## src/rtl/bcd_to_bin.sv

```systemverilog
// ============================================================================
// bcd_to_bin : two-digit BCD to 7-bit binary, reverse double-dabble, 7 cycles
// Revision   : 1.0
// ============================================================================
`default_nettype none

module bcd_to_bin (
   input  logic       clk_i,
   input  logic       rst_i,
   input  logic [3:0] tens_i,
   input  logic [3:0] ones_i,
   input  logic       valid_i,
   output logic       ready_o,
   output logic [6:0] bin_o,
   output logic       err_o,
   output logic       valid_o,
   input  logic       ready_i
);

   typedef enum logic [1:0] {
      IDLE    = 2'd0,
      CONVERT = 2'd1,
      DONE    = 2'd2
   } state_t;

   state_t      state_q;
   logic [7:0]  bcd_q;
   logic [6:0]  bin_q;
   logic [2:0]  cnt_q;
   logic [6:0]  res_q;
   logic        err_q;
   logic        valid_q;

   logic [14:0] shifted_d;
   logic [7:0]  bcd_d;
   logic [6:0]  bin_d;

   // One iteration: shift the whole word right, then pull 3 out of any nibble >= 8.
   always_comb begin
      shifted_d = {bcd_q, bin_q} >> 1;
      bcd_d     = shifted_d[14:7];
      bin_d     = shifted_d[6:0];
      if (bcd_d[7:4] >= 4'd8) bcd_d[7:4] = bcd_d[7:4] - 4'd3;
      if (bcd_d[3:0] >= 4'd8) bcd_d[3:0] = bcd_d[3:0] - 4'd3;
   end

   always_ff @(posedge clk_i) begin
      if (rst_i) begin
         state_q <= IDLE;
         bcd_q   <= 8'd0;
         bin_q   <= 7'd0;
         cnt_q   <= 3'd0;
         res_q   <= 7'd0;
         err_q   <= 1'b0;
         valid_q <= 1'b0;
      end else begin
         case (state_q)
            IDLE: begin
               if (valid_i) begin
                  bcd_q <= {tens_i, ones_i};
                  bin_q <= 7'd0;
                  cnt_q <= 3'd0;
                  if ((tens_i > 4'd9) || (ones_i > 4'd9)) begin
                     res_q   <= 7'd0;
                     err_q   <= 1'b1;
                     valid_q <= 1'b1;
                     state_q <= DONE;
                  end else begin
                     state_q <= CONVERT;
                  end
               end
            end
            CONVERT: begin
               bcd_q <= bcd_d;
               bin_q <= bin_d;
               cnt_q <= cnt_q + 3'd1;
               if (cnt_q == 3'd6) begin
                  assert (bcd_d == 8'd0);
                  res_q   <= bin_d;
                  err_q   <= 1'b0;
                  valid_q <= 1'b1;
                  state_q <= DONE;
               end
            end
            DONE: begin
               if (ready_i) begin
                  valid_q <= 1'b0;
                  state_q <= IDLE;
               end
            end
            default: state_q <= IDLE;
         endcase
      end
   end

   assign ready_o = (state_q == IDLE);
   assign bin_o   = res_q;
   assign err_o   = err_q;
   assign valid_o = valid_q;

endmodule

`default_nettype wire

```

## config.mk

```make
export PLATFORM = ihp-sg13g2
export DESIGN_NAME = bcd_to_bin
export DESIGN_NICKNAME = d
export VERILOG_FILES = /design/src/rtl/bcd_to_bin.sv
export SDC_FILE = /design/constraint.sdc
export NUM_CORES = 1
export LEC_CHECK = 0
export ABC_CLOCK_PERIOD_IN_PS = 1330
export BUFFER_PORTS_ARGS = -buffer_cell sg13g2_buf_2
export CAP_MARGIN = 5
export CORE_MARGIN = 20
export CORE_UTILIZATION = 56
export CTS_CLUSTER_DIAMETER = 120
export CTS_CLUSTER_SIZE = 8
export DETAILED_ROUTE_END_ITERATION = 7
export PLACE_DENSITY = 0.8
export SYNTH_ARGS = -nofsm -noshare
export SYNTH_HDL_FRONTEND = slang
export SYNTH_SLANG_ARGS = --single-unit
```

## constraint.sdc

```tcl
create_clock -name clk_i -period 1.33 [get_ports clk_i]
set_input_delay 0 -clock clk_i [delete_from_list [all_inputs] [get_ports clk_i]]
set_output_delay 0 -clock clk_i [all_outputs]
set_load 0.01 [all_outputs]
```

==> summary.txt, run 1 <==
Worst setup path
  • Worst stage delay on the critical path: 0.27 ns
  • Crit path launch type: flop
  • Crit. End Element: flop
  • Worst Path Max Fanout: 8
  • Kind of critical path: flop to flop
  • Crit path arrival time: 1.25 ns
  • Crit path max-delay family: buffers and inverters
  • CP Cell Sequence: buf_2, nand2b_1, buf_1, mux2_1, nor2_1, nor3_1
  • Req. time, crit path: 1.40 ns
  • Crit-path slowest cell: dfrbpq_1
  • Crit path buffers/inverters: 2

Floorplan
  • Die Height: 108 um
  • Tap Cells: 0
  • Core area: 4350 um2
  • Starting Density: 59.4%
  • Die area: 11600 um2
  • I/O pin total: 22
  • Chip Width: 108 um
  • Site row count: 17

Power
  • P per Cell Area: 524 nW/um2
  • Max VDD drop: 3040 uV
  • Total power: 1590 uW
  • Lkg Pwr: 0.0949 uW

Routing
  • Number of DRC markers in iteration 0: 71
  • Drt wl/cell: 19.7 um
  • Total Wirelength: 4270 um
  • Vias post-DR: 1217
  • ANT nets after route: 0
  • Via density per instance: 5.61
  • # DRC: 0
  • Pre-antenna DRT Iters: 4

Clock tree
  • Post_cts resized: 0
  • Worst skew pair latency: 0.21 ns
  • Clk slew on worst S/H paths: 0.08 ns
  • Inserted Clock Buffers: 5
  • H-Tree Depth: 2
  • Clock buffer depth: 2
  • CTS tree: done
  • CTS Root Cell: buf_2
  • # clock sinks: 28

Synthesis
  • Post-synth top flop: dfrbpq_1
  • Synth unique cells: 23
  • Register area share after synthesis: 53.1%
  • Syn_area_per_cell: 16.0 um2
  • Most common cell in the netlist: nor2_1
  • Cell area after synthesis: 2580 um2
  • Largest cells by area after synthesis: dfrbpq_1 (53%), nor2_1 (8.1%), o21ai_1 (4.6%)
  • Ys Warns: 1
  • Cells after synthesis: 161
  • Synth cell count leaders: nor2_1 (29), dfrbpq_1 (28), nand2_1 (16)
  • Synth top area share: 53.1%
  • Synthesized flop and latch total: 28
  • Cell taking the most area after synthesis: dfrbpq_1

Timing
  • Period Utilization, post-route: 88.7%
  • Setup-failing EPs final: 0
  • Pins Over Slew Limit: 0
  • Setup_tns: 0 ns
  • Max-fanout violation count: 0
  • Min Hold Slack: 0.0460 ns
  • Worst-Margin Slew: 0.282 ns
  • Rel. slew slack: 88.8%
  • Fmax: 848 MHz
  • Final Hold Viols: 0
  • Skew final: 0.00533 ns
  • Tmin final: 1.18 ns
  • RSZ-0062 raised after global routing: no

Global route
  • First-pass GRT wire length: 6830 um
  • Initial antenna violation count: 0
  • Tot GR Track Use: 5.44%
  • Gr ovfl total: 0
  • Largest net degree at the start of global routing: 9
  • Vias in the first global route: 1172

Place
  • DPL Wire Length: 3410 um
  • IO buf count: 21
  • RePlAce Congestion: 0.465

Final layout
  • N_diodes: 0
  • Share of cells above drive strength 1: 13.4%
  • Area growth syn-to-layout: 17.8%
  • Fillers: 212
  • Final nets: 231
  • Utilization after layout: 70.0%

Flow run
  • Max Cap Viol: 0

Status
  • Status: completed

Hold path
  • Hold Path Class: input port to flop
## worst paths after layout
path,slack [ns],from,end,depth (start not counted)
setup / recovery,0.15,state_q[0],bcd_q[4],6
hold / removal,0.05,ones_i[3],bcd_q[3],3
setup reg to reg,0.15,state_q[0],bcd_q[4],6
hold reg to reg,0.30,err_o,err_o,2
## timing repair
| action | CTS | global route |
|---|---|---|
| hold buffers | 1 | 0 |
| setup buffers | 0 | 0 |
| hold endpoints to repair | 4 | 0 |
## kinds of logic after synthesis
group	Yosys count	synth area share, %
AOI/OAI and AO/OA	34	13.6
buffers and inverters	14	3.86
muxes	4	2.81
and+or+nand+nor	78	25.2
xor gates and xnor gates	2	1.12
DFF	28	53.1
other	1	0.281
## sequential cells by signal (all words and copies together) (netlist names)
register  count
state_q       2
bin_q         6
cnt_q         3
bcd_q         8
bin_o         7
err_o         1
valid_o       1
## placed cells by master, fill, tap and decap left out, drive strengths merged, types with 4 or more instances in the layout
master / synthesis / routed
o21ai: 13 / 13
dfrbpq: 28 / 28
nor2: 29 / 29
inv: 5 / 5
nor2b: 4 / 4
a22oi: 10 / 10
nor3: 9 / 9
buf: 9 / 37
nand2b: 8 / 8
tiehi: 1 / 28
nand2: 16 / 16
a21oi: 6 / 6
mux2: 4 / 4
a221oi: 4 / 4
## stage by stage
stage          cell area (um2)  setup slack [ns]  instances
2_1_floorplan             2780             0.407        188
3_3_place_gp              2980             0.260        211
3_5_place_dp              2980             0.186        211
4_1_cts                   3040             0.159        217
5_1_grt                   3040            0.0763        217
6_report                  3040             0.150        217
## where the power goes
part | switching (uW) | total, uW | internal [uW]
registers | 21.3 | 1190 | 1170
logic | 94.1 | 166 | 72.0
clock network | 159 | 235 | 75.7
## tightest hold or removal path, delay by kind of cell
family	cells	cell delay, ns
buf+inv	1	0.07
compound gates	2	0.15
## layer usage
layer   global-route usage [%]  wire (um)  up-vias
Metal2                    14.9       2420      534
Metal4                       0         98        0
Metal5                       0          0        -
Metal1                       -          -      657
Metal3                    7.74       1750       26
## layout make-up
cell class                 instances  area, um2  area share, %
multi-input combinational        118       1100           36.3
timing repair buffer              33        290           9.54
inverter                           5       27.2          0.894
clock buffer                       5       45.4           1.49
sequential                        28       1370           45.1
tie                               28        203           6.68
Note: power is estimated with default switching activity, not from simulation.
==> run 2, diff against run 1 <==
--- a/config.mk
+++ b/config.mk
@@ -5,10 +5,10 @@
 export SDC_FILE = /design/constraint.sdc
 export NUM_CORES = 1
 export LEC_CHECK = 0
+export ABC_AREA = 1
 export ABC_CLOCK_PERIOD_IN_PS = 1330
 export BUFFER_PORTS_ARGS = -buffer_cell sg13g2_buf_2
 export CAP_MARGIN = 5
-export CORE_MARGIN = 20
 export CORE_UTILIZATION = 56
 export CTS_CLUSTER_DIAMETER = 120
 export CTS_CLUSTER_SIZE = 8
==> summary.txt, run 2 <==
Floorplan
  • Die Height: 102 um (was 108 um)
  • Die area: 10500 um2 (was 11600 um2)
  • Chip Width: 102 um (was 108 um)
  • Site row count: 17 (unchanged)
  • Tap Cells: 0 (unchanged)
  • I/O pin total: 22 (unchanged)
  • Core area: 4290 um2 (was 4350 um2)
  • Starting Density: 59.2% (was 59.4%)

Global route
  • Grt Metal2 use: 18.7% (was 14.9%)
  • Largest net degree at the start of global routing: 9 (unchanged)
  • GR Layer Usage Metal4: 0.0469% (was 0%)
  • Metal3 GRT Util: 9.46% (was 7.74%)
  • Vias in the first global route: 1279 (was 1172)
  • Gr busiest metal: Metal2 (unchanged)
  • Tot GR Track Use: 6.72% (was 5.44%)
  • First-pass GRT wire length: 7800 um (was 6830 um)
  • Initial antenna violation count: 0 (unchanged)
  • Gr ovfl total: 0 (unchanged)

Routing
  • Vias post-DR: 1261 (was 1217)
  • Via density per instance: 5.51 (was 5.61)
  • Drt wl/cell: 20.0 um (was 19.7 um)
  • Metal2 Wirelength: 2530 um (was 2420 um)
  • Total Wirelength: 4580 um (was 4270 um)
  • # DRC: 0 (unchanged)
  • Number of DRC markers in iteration 0: 60 (was 71)
  • Pre-antenna DRT Iters: 4 (unchanged)
  • Metal4 routed WL: 191 um (was 98 um)
  • ANT nets after route: 0 (unchanged)
  • Wire length on Metal3: 1850 um (was 1750 um)

Power
  • Lkg Pwr: 0.0900 uW (was 0.0949 uW)
  • Comb pwr share: 21.9% (was 10.4%)
  • P per Cell Area: 660 nW/um2 (was 524 nW/um2)
  • Total power: 2040 uW (was 1590 uW)
  • Register share of total power: 66.5% (was 74.9%)
  • Clock Power Share: 11.7% (was 14.7%)
  • Switching Power: 484 uW (was 274 uW)
  • Max VDD drop: 5890 uV (was 3040 uV)
  • Sw Share: 23.7% (was 17.2%)
  • Pint: 1560 uW (was 1320 uW)

Synthesis
  • Largest cells by area after synthesis: dfrbpq_1 (54%), a21oi_1 (9.7%), nand2_1 (8.0%) (was dfrbpq_1 (53%), nor2_1 (8.1%), o21ai_1 (4.6%))
  • Synth cell count leaders: dfrbpq_1 (28), nand2_1 (28), a21oi_1 (27) (was nor2_1 (29), dfrbpq_1 (28), nand2_1 (16))
  • Cell taking the most area after synthesis: dfrbpq_1 (unchanged)
  • Synth top area share: 54.1% (was 53.1%)
  • Ys Warns: 1 (unchanged)
  • Register area share after synthesis: 54.1% (was 53.1%)
  • Post-synth top flop: dfrbpq_1 (unchanged)
  • Syn_area_per_cell: 15.4 um2 (was 16.0 um2)
  • Cells after synthesis: 165 (was 161)
  • Cell area after synthesis: 2540 um2 (was 2580 um2)
  • Synth unique cells: 23 (unchanged)
  • Synthesized flop and latch total: 28 (unchanged)

Clock tree
  • H-Tree Depth: 2 (unchanged)
  • Clock buffer depth: 2 (unchanged)
  • Inserted Clock Buffers: 5 (unchanged)
  • CTS tree: done (unchanged)
  • Clk slew on worst S/H paths: 0.08 ns (about the same)
  • # clock sinks: 28 (unchanged)
  • Worst skew pair latency: 0.21 ns (about the same)
  • CTS Root Cell: buf_2 (unchanged)

Final layout
  • Final nets: 243 (was 231)
  • Commonest cells after routing, fill and taps aside: buf_2 (29), nand2_1 (28), dfrbpq_1 (28), tiehi (28), a21oi_1 (27) (was nor2_1 (29), dfrbpq_1 (28), tiehi (28), buf_2 (28), nand2_1 (16))
  • Commonest non-fill, non-tap cell in the layout: buf_2 (was nor2_1)
  • Largest register by flop count: bcd_q (unchanged)
  • Area growth syn-to-layout: 22.0% (was 17.8%)
  • Number of flip-flops in the largest register: 8 (unchanged)
  • N_diodes: 0 (unchanged)
  • Design area: 3100 um2 (was 3040 um2)
  • Share of cells above drive strength 1: 15.7% (was 13.4%)

Timing
  • Tmin final: 1.14 ns (was 1.18 ns)
  • Period Utilization, post-route: 85.8% (was 88.7%)
  • Setup-failing EPs final: 0 (unchanged)
  • Final Hold Viols: 0 (unchanged)
  • Skew final: 0.00864 ns (was 0.00533 ns)
  • RSZ-0062 raised after global routing: no (unchanged)
  • Rel. slew slack: 92.6% (was 88.8%)
  • Setup_tns: 0 ns (unchanged)
  • Fmax: 876 MHz (was 848 MHz)
  • Max-fanout violation count: 0 (unchanged)
  • Pins Over Slew Limit: 0 (unchanged)
  • Worst-Margin Slew: 0.185 ns (was 0.282 ns)

Hold path
  • Hold Path Class: input port to flop (unchanged)

Place
  • IO buf count: 21 (unchanged)
  • DPL Wire Length: 3490 um (was 3410 um)
  • RePlAce Congestion: 0.489 (was 0.465)
  • Placed cell areas: 2940 um2 (was 2980 um2)

Worst setup path
  • Kind of critical path: flop to flop (unchanged)
  • Crit path launch type: flop (unchanged)
  • Req. time, crit path: 1.42 ns (was 1.40 ns)
  • Worst Path Max Fanout: 8 (unchanged)
  • Crit. End Element: flop (unchanged)
  • Crit path arrival time: 1.23 ns (was 1.25 ns)

Flow run
  • Max Cap Viol: 0 (unchanged)

Status
  • Status: completed (unchanged)
[run 2: area by class of cell]
cell class	instances	area, um2
tie	28	203
clock buffer	5	45.4
multi-input combinational	117	1030
fill	204	1190
inverter	13	78.0
timing repair buffer	38	365
sequential	28	1370
[run 2: through the flow]
stage | cells | hold WS [ns] | setup WS (ns) | util [%]
after global placement | 217 | 0.166 | 0.224 | 68.6
after CTS | 227 | 0.00210 | 0.129 | 71.6
after detailed placement | 217 | 0.174 | 0.167 | 68.6
final | 229 | 0.0166 | 0.188 | 72.2
after floorplan | 192 | 0.0527 | 0.324 | -
after global routing | 229 | 0.0173 | 0.0295 | 72.2
[run 2: path summary, 6_finish.rpt]
path / from / to / slack, ns / cells after the start
worst max-delay path: state_q[0] / bcd_q[6] / 0.19 / 7
worst min-delay path: ones_i[0] / bcd_q[0] / 0.02 / 3
worst max register to register: state_q[0] / bcd_q[6] / 0.19 / 7
worst min register to register: err_o / err_o / 0.30 / 2
[run 2: power groups by stage]
stage	Sequential [uW]	Combinational (uW)	Clock (uW)
floorplan	1380	277	0
global placement	1370	408	0
detailed placement	1380	418	0
CTS	1360	428	250
global route	1370	504	275
finish	1360	446	238
[run 2: critical path, stage by stage (launching register included)]
cell	delay [ns]
dfrbpq_1	0.28
inv_2	0.08
nor2_1	0.10
buf_1	0.14
buf_1	0.19
nor2b_1	0.06
a21oi_1	0.08
a21oi_1	0.09
[run 2: kinds of logic (layout without fill, tap and decap cells)]
kind of cell	Yosys count	after routing	synth area share (%)
buf+inv	19	56	5.22
compound gates	44	44	16.0
simple gates	71	71	23.2
xor+xnor	2	2	1.14
flops	28	28	54.1
other cells	1	28	0.286
[run 2: timing repair]
| action | CTS | global route |
|---|---|---|
| setup endpoints to repair | 0 | 5 |
| resized for setup | 0 | 2 |
| setup buffers | 0 | 2 |
| hold buffers | 5 | 0 |
| endpoints found under the hold margin | 7 | 0 |
[run 2: metal layers]
metal / share of wire, % / vias up
Metal5: 0 / -
Metal4: 4.2 / 0
Metal3: 40 / 46
Metal2: 55 / 544
Metal1: - / 671
==> run 3, diff against run 2 <==
--- a/config.mk
+++ b/config.mk
@@ -6,14 +6,13 @@
 export NUM_CORES = 1
 export LEC_CHECK = 0
 export ABC_AREA = 1
-export ABC_CLOCK_PERIOD_IN_PS = 1330
 export BUFFER_PORTS_ARGS = -buffer_cell sg13g2_buf_2
 export CAP_MARGIN = 5
-export CORE_UTILIZATION = 56
+export CORE_UTILIZATION = 51
 export CTS_CLUSTER_DIAMETER = 120
 export CTS_CLUSTER_SIZE = 8
 export DETAILED_ROUTE_END_ITERATION = 7
-export PLACE_DENSITY = 0.8
+export PLACE_DENSITY = 0.77
 export SYNTH_ARGS = -nofsm -noshare
 export SYNTH_HDL_FRONTEND = slang
 export SYNTH_SLANG_ARGS = --single-unit
==> constraint.sdc (replaced) <==
create_clock -name clk_i -period 1 [get_ports clk_i]
set_input_delay 0 -clock clk_i [delete_from_list [all_inputs] [get_ports clk_i]]
set_output_delay 0 -clock clk_i [all_outputs]
set_load 0.01 [all_outputs]
==> summary.txt, run 3 (same netlist as run 2, synthesis figures left out) <==
Status
  • Status: complete, but fails checks (was completed)
  • Failing checks: setup timing

Timing
  • Fmax: 989 MHz (was 876 MHz)
  • Setup-failing EPs final: 2 (was 0)
  • Worst-Margin Slew: 0.199 ns (was 0.185 ns)
  • Skew final: 0.00294 ns (was 0.00864 ns)
  • Max-fanout violation count: 0 (unchanged)
  • Min Hold Slack: 0.0104 ns (was 0.0166 ns)
  • Rel. slew slack: 92.1% (was 92.6%)
  • Period Utilization, post-route: 101% (was 85.8%)
  • Pins Over Slew Limit: 0 (unchanged)
  • Tmin final: 1.01 ns (was 1.14 ns)
  • RSZ-0062 raised after global routing: yes (was no)
  • Setup ws final: -0.0116 ns (was 0.188 ns)
  • Final Hold Viols: 0 (unchanged)
  • Setup_tns: -0.0139 ns (was 0 ns)

Final layout
  • Share of cells above drive strength 1: 25.4% (was 15.7%)
  • N_diodes: 0 (unchanged)
  • Commonest non-fill, non-tap cell in the layout: tiehi (was buf_2)
  • Area occupied by registers: 1380 um2 (was 1370 um2)
  • Fillers: 236 (was 204)
  • Final cell count without fillers: 244 (was 229)
  • Number of flip-flops in the largest register: 8 (unchanged)
  • Area occupied by multi-input gates: 1090 um2 (was 1030 um2)
  • Commonest cells after routing, fill and taps aside: tiehi (28), buf_2 (27), a21oi_1 (26), nand2_1 (24), dfrbpq_1 (24) (was buf_2 (29), nand2_1 (28), dfrbpq_1 (28), tiehi (28), a21oi_1 (27))
  • Final nets: 258 (was 243)
  • Largest register by flop count: bcd_q (unchanged)
  • Area growth syn-to-layout: 30.4% (was 22.0%)

Place
  • Setup WS pre-CTS: -0.0312 ns (was 0.167 ns)
  • Dpl cells: 231 (was 217)
  • IO buf count: 21 (unchanged)
  • DPL Wire Length: 3630 um (was 3490 um)
  • RePlAce Congestion: 0.491 (was 0.489)

Hold path
  • Hold path depth: 3 (unchanged)
  • Hold Path End: bcd_q[7] (was bcd_q[0])
  • HP Start: valid_i (was ones_i[0])
  • Hold Path Class: input port to flop (unchanged)

Worst setup path
  • Crit-path slowest cell: dfrbpq_1 (unchanged)
  • Req. time, crit path: 1.08 ns (was 1.42 ns)
  • R2r endpoint: bin_o[0] (was bcd_q[6])
  • Crit. End Element: flop (unchanged)
  • Crit path arrival time: 1.09 ns (was 1.23 ns)
  • Worst Path Max Fanout: 7 (was 8)
  • Crit path buffers/inverters: 1 (was 3)
  • Worst r2r src: cnt_q[1] (was state_q[0])
  • Reg2reg setup slack: -0.01 ns (was 0.19 ns)
  • Crit path launch type: flop (unchanged)
  • CP Cell Sequence: nand3_1, a21oi_2, nand3_1, buf_4, nand2_2, nand2_2, nor2_2 (was inv_2, nor2_1, buf_1, buf_1, nor2b_1, a21oi_1, a21oi_1)
  • Kind of critical path: flop to flop (unchanged)
  • Worst r2r path cells: 7 (unchanged)
  • Worst stage delay on the critical path: 0.22 ns (was 0.28 ns)
  • Crit path max-delay family: simple AND/OR/NAND/NOR gates (was buffers and inverters)

Routing
  • Pre-antenna DRT Iters: 4 (unchanged)
  • Metal4 routed WL: 120 um (was 191 um)
  • Number of DRC markers in iteration 0: 72 (was 60)
  • Metal2 Wirelength: 2710 um (was 2530 um)
  • # DRC: 0 (unchanged)
  • ANT nets after route: 0 (unchanged)
  • Total Wirelength: 4870 um (was 4580 um)
  • Wire length on Metal3: 2030 um (was 1850 um)
  • Drt wl/cell: 19.9 um (was 20.0 um)
  • Via density per instance: 5.34 (was 5.51)
  • Vias post-DR: 1303 (was 1261)

Clock tree
  • CTS Root Cell: buf_4 (was buf_2)
  • CTS tree: done (unchanged)
  • Worst skew pair latency: 0.20 ns (was 0.21 ns)
  • H-Tree Depth: 2 (unchanged)
  • Clk slew on worst S/H paths: 0.05 ns (was 0.08 ns)
  • Inserted Clock Buffers: 5 (unchanged)
  • Clock buffer depth: 2 (unchanged)
  • # clock sinks: 28 (unchanged)

Global route
  • Vias in the first global route: 1360 (was 1279)
  • Gr ovfl total: 0 (unchanged)
  • Tot GR Track Use: 6.15% (was 6.72%)
  • First-pass GRT wire length: 7610 um (was 7800 um)
  • Largest net degree at the start of global routing: 9 (unchanged)
  • Initial antenna violation count: 0 (unchanged)

Power
  • Lkg Pwr: 0.109 uW (was 0.0900 uW)
  • P per Cell Area: 898 nW/um2 (was 660 nW/um2)
  • Max VDD drop: 9460 uV (was 5890 uV)
  • Total power: 2970 uW (was 2040 uW)

Floorplan
  • Die Height: 106 um (was 102 um)
  • Chip Width: 106 um (was 102 um)
  • Core area: 4770 um2 (was 4290 um2)
  • Tap Cells: 0 (unchanged)
  • Starting Density: 53.2% (was 59.2%)
  • I/O pin total: 22 (unchanged)
  • Die area: 11100 um2 (was 10500 um2)
  • Site row count: 18 (was 17)

Flow run
  • Max Cap Viol: 0 (unchanged)
-- run 3: report_power, final --
part	internal (uW)	switching (uW)
clock	185	226
sequential	1740	85.6
combinational	343	395
total	2260	707
-- run 3: tightest hold or removal path: stages --
cell and delay (ns):
buf_2 0.07, nand3_1 0.05, a21oi_1 0.06
-- run 3: timing repair --
| action | CTS | global route |
|---|---|---|
| hold buffers | 2 | 0 |
| setup buffers | 1 | 5 |
| resized for setup | 3 | 21 |
| setup endpoints to repair | 6 | 22 |
| endpoints found under the hold margin | 4 | 0 |
| pin swaps | 0 | 12 |
-- run 3: routing by layer --
layer / global-route usage [%] / share of wire (%) / up-vias
Metal1: - / - / 706
Metal4: 0 / 2.5 / 0
Metal2: 15.3 / 56 / 561
Metal5: 0 / 0 / -
Metal3: 9.97 / 42 / 36
-- run 3: cell type report --
class	instances	share of cell area [%]
Tie cell	28	6.14
Inverter	13	2.36
Timing Repair Buffer	53	14.6
Multi-Input combinational cell	117	33.0
Clock buffer	5	2.19
Sequential cell	28	41.7
-- run 3: how the worst max path moves through the flow --
stage / startpoint / to / slack (ns) / depth (start not counted)
after floorplan: state_q[0] / bin_o[1] / 0.02 / 7
after global routing: cnt_q[1] / bin_o[0] / -0.10 / 7
after CTS: cnt_q[2] / bin_o[0] / 0.004 / 7
after detailed placement: state_q[0] / bin_o[1] / -0.03 / 7
final: cnt_q[1] / bin_o[0] / -0.01 / 7
after global placement: state_q[0] / bin_o[1] / 0.02 / 7
-- run 3: stage by stage --
step	instance area, um2	utilization (%)
floorplan	2740	-
global placement	3080	64.6
detailed placement	3080	64.6
CTS	3210	67.2
global route	3310	69.4
finish	3310	69.4
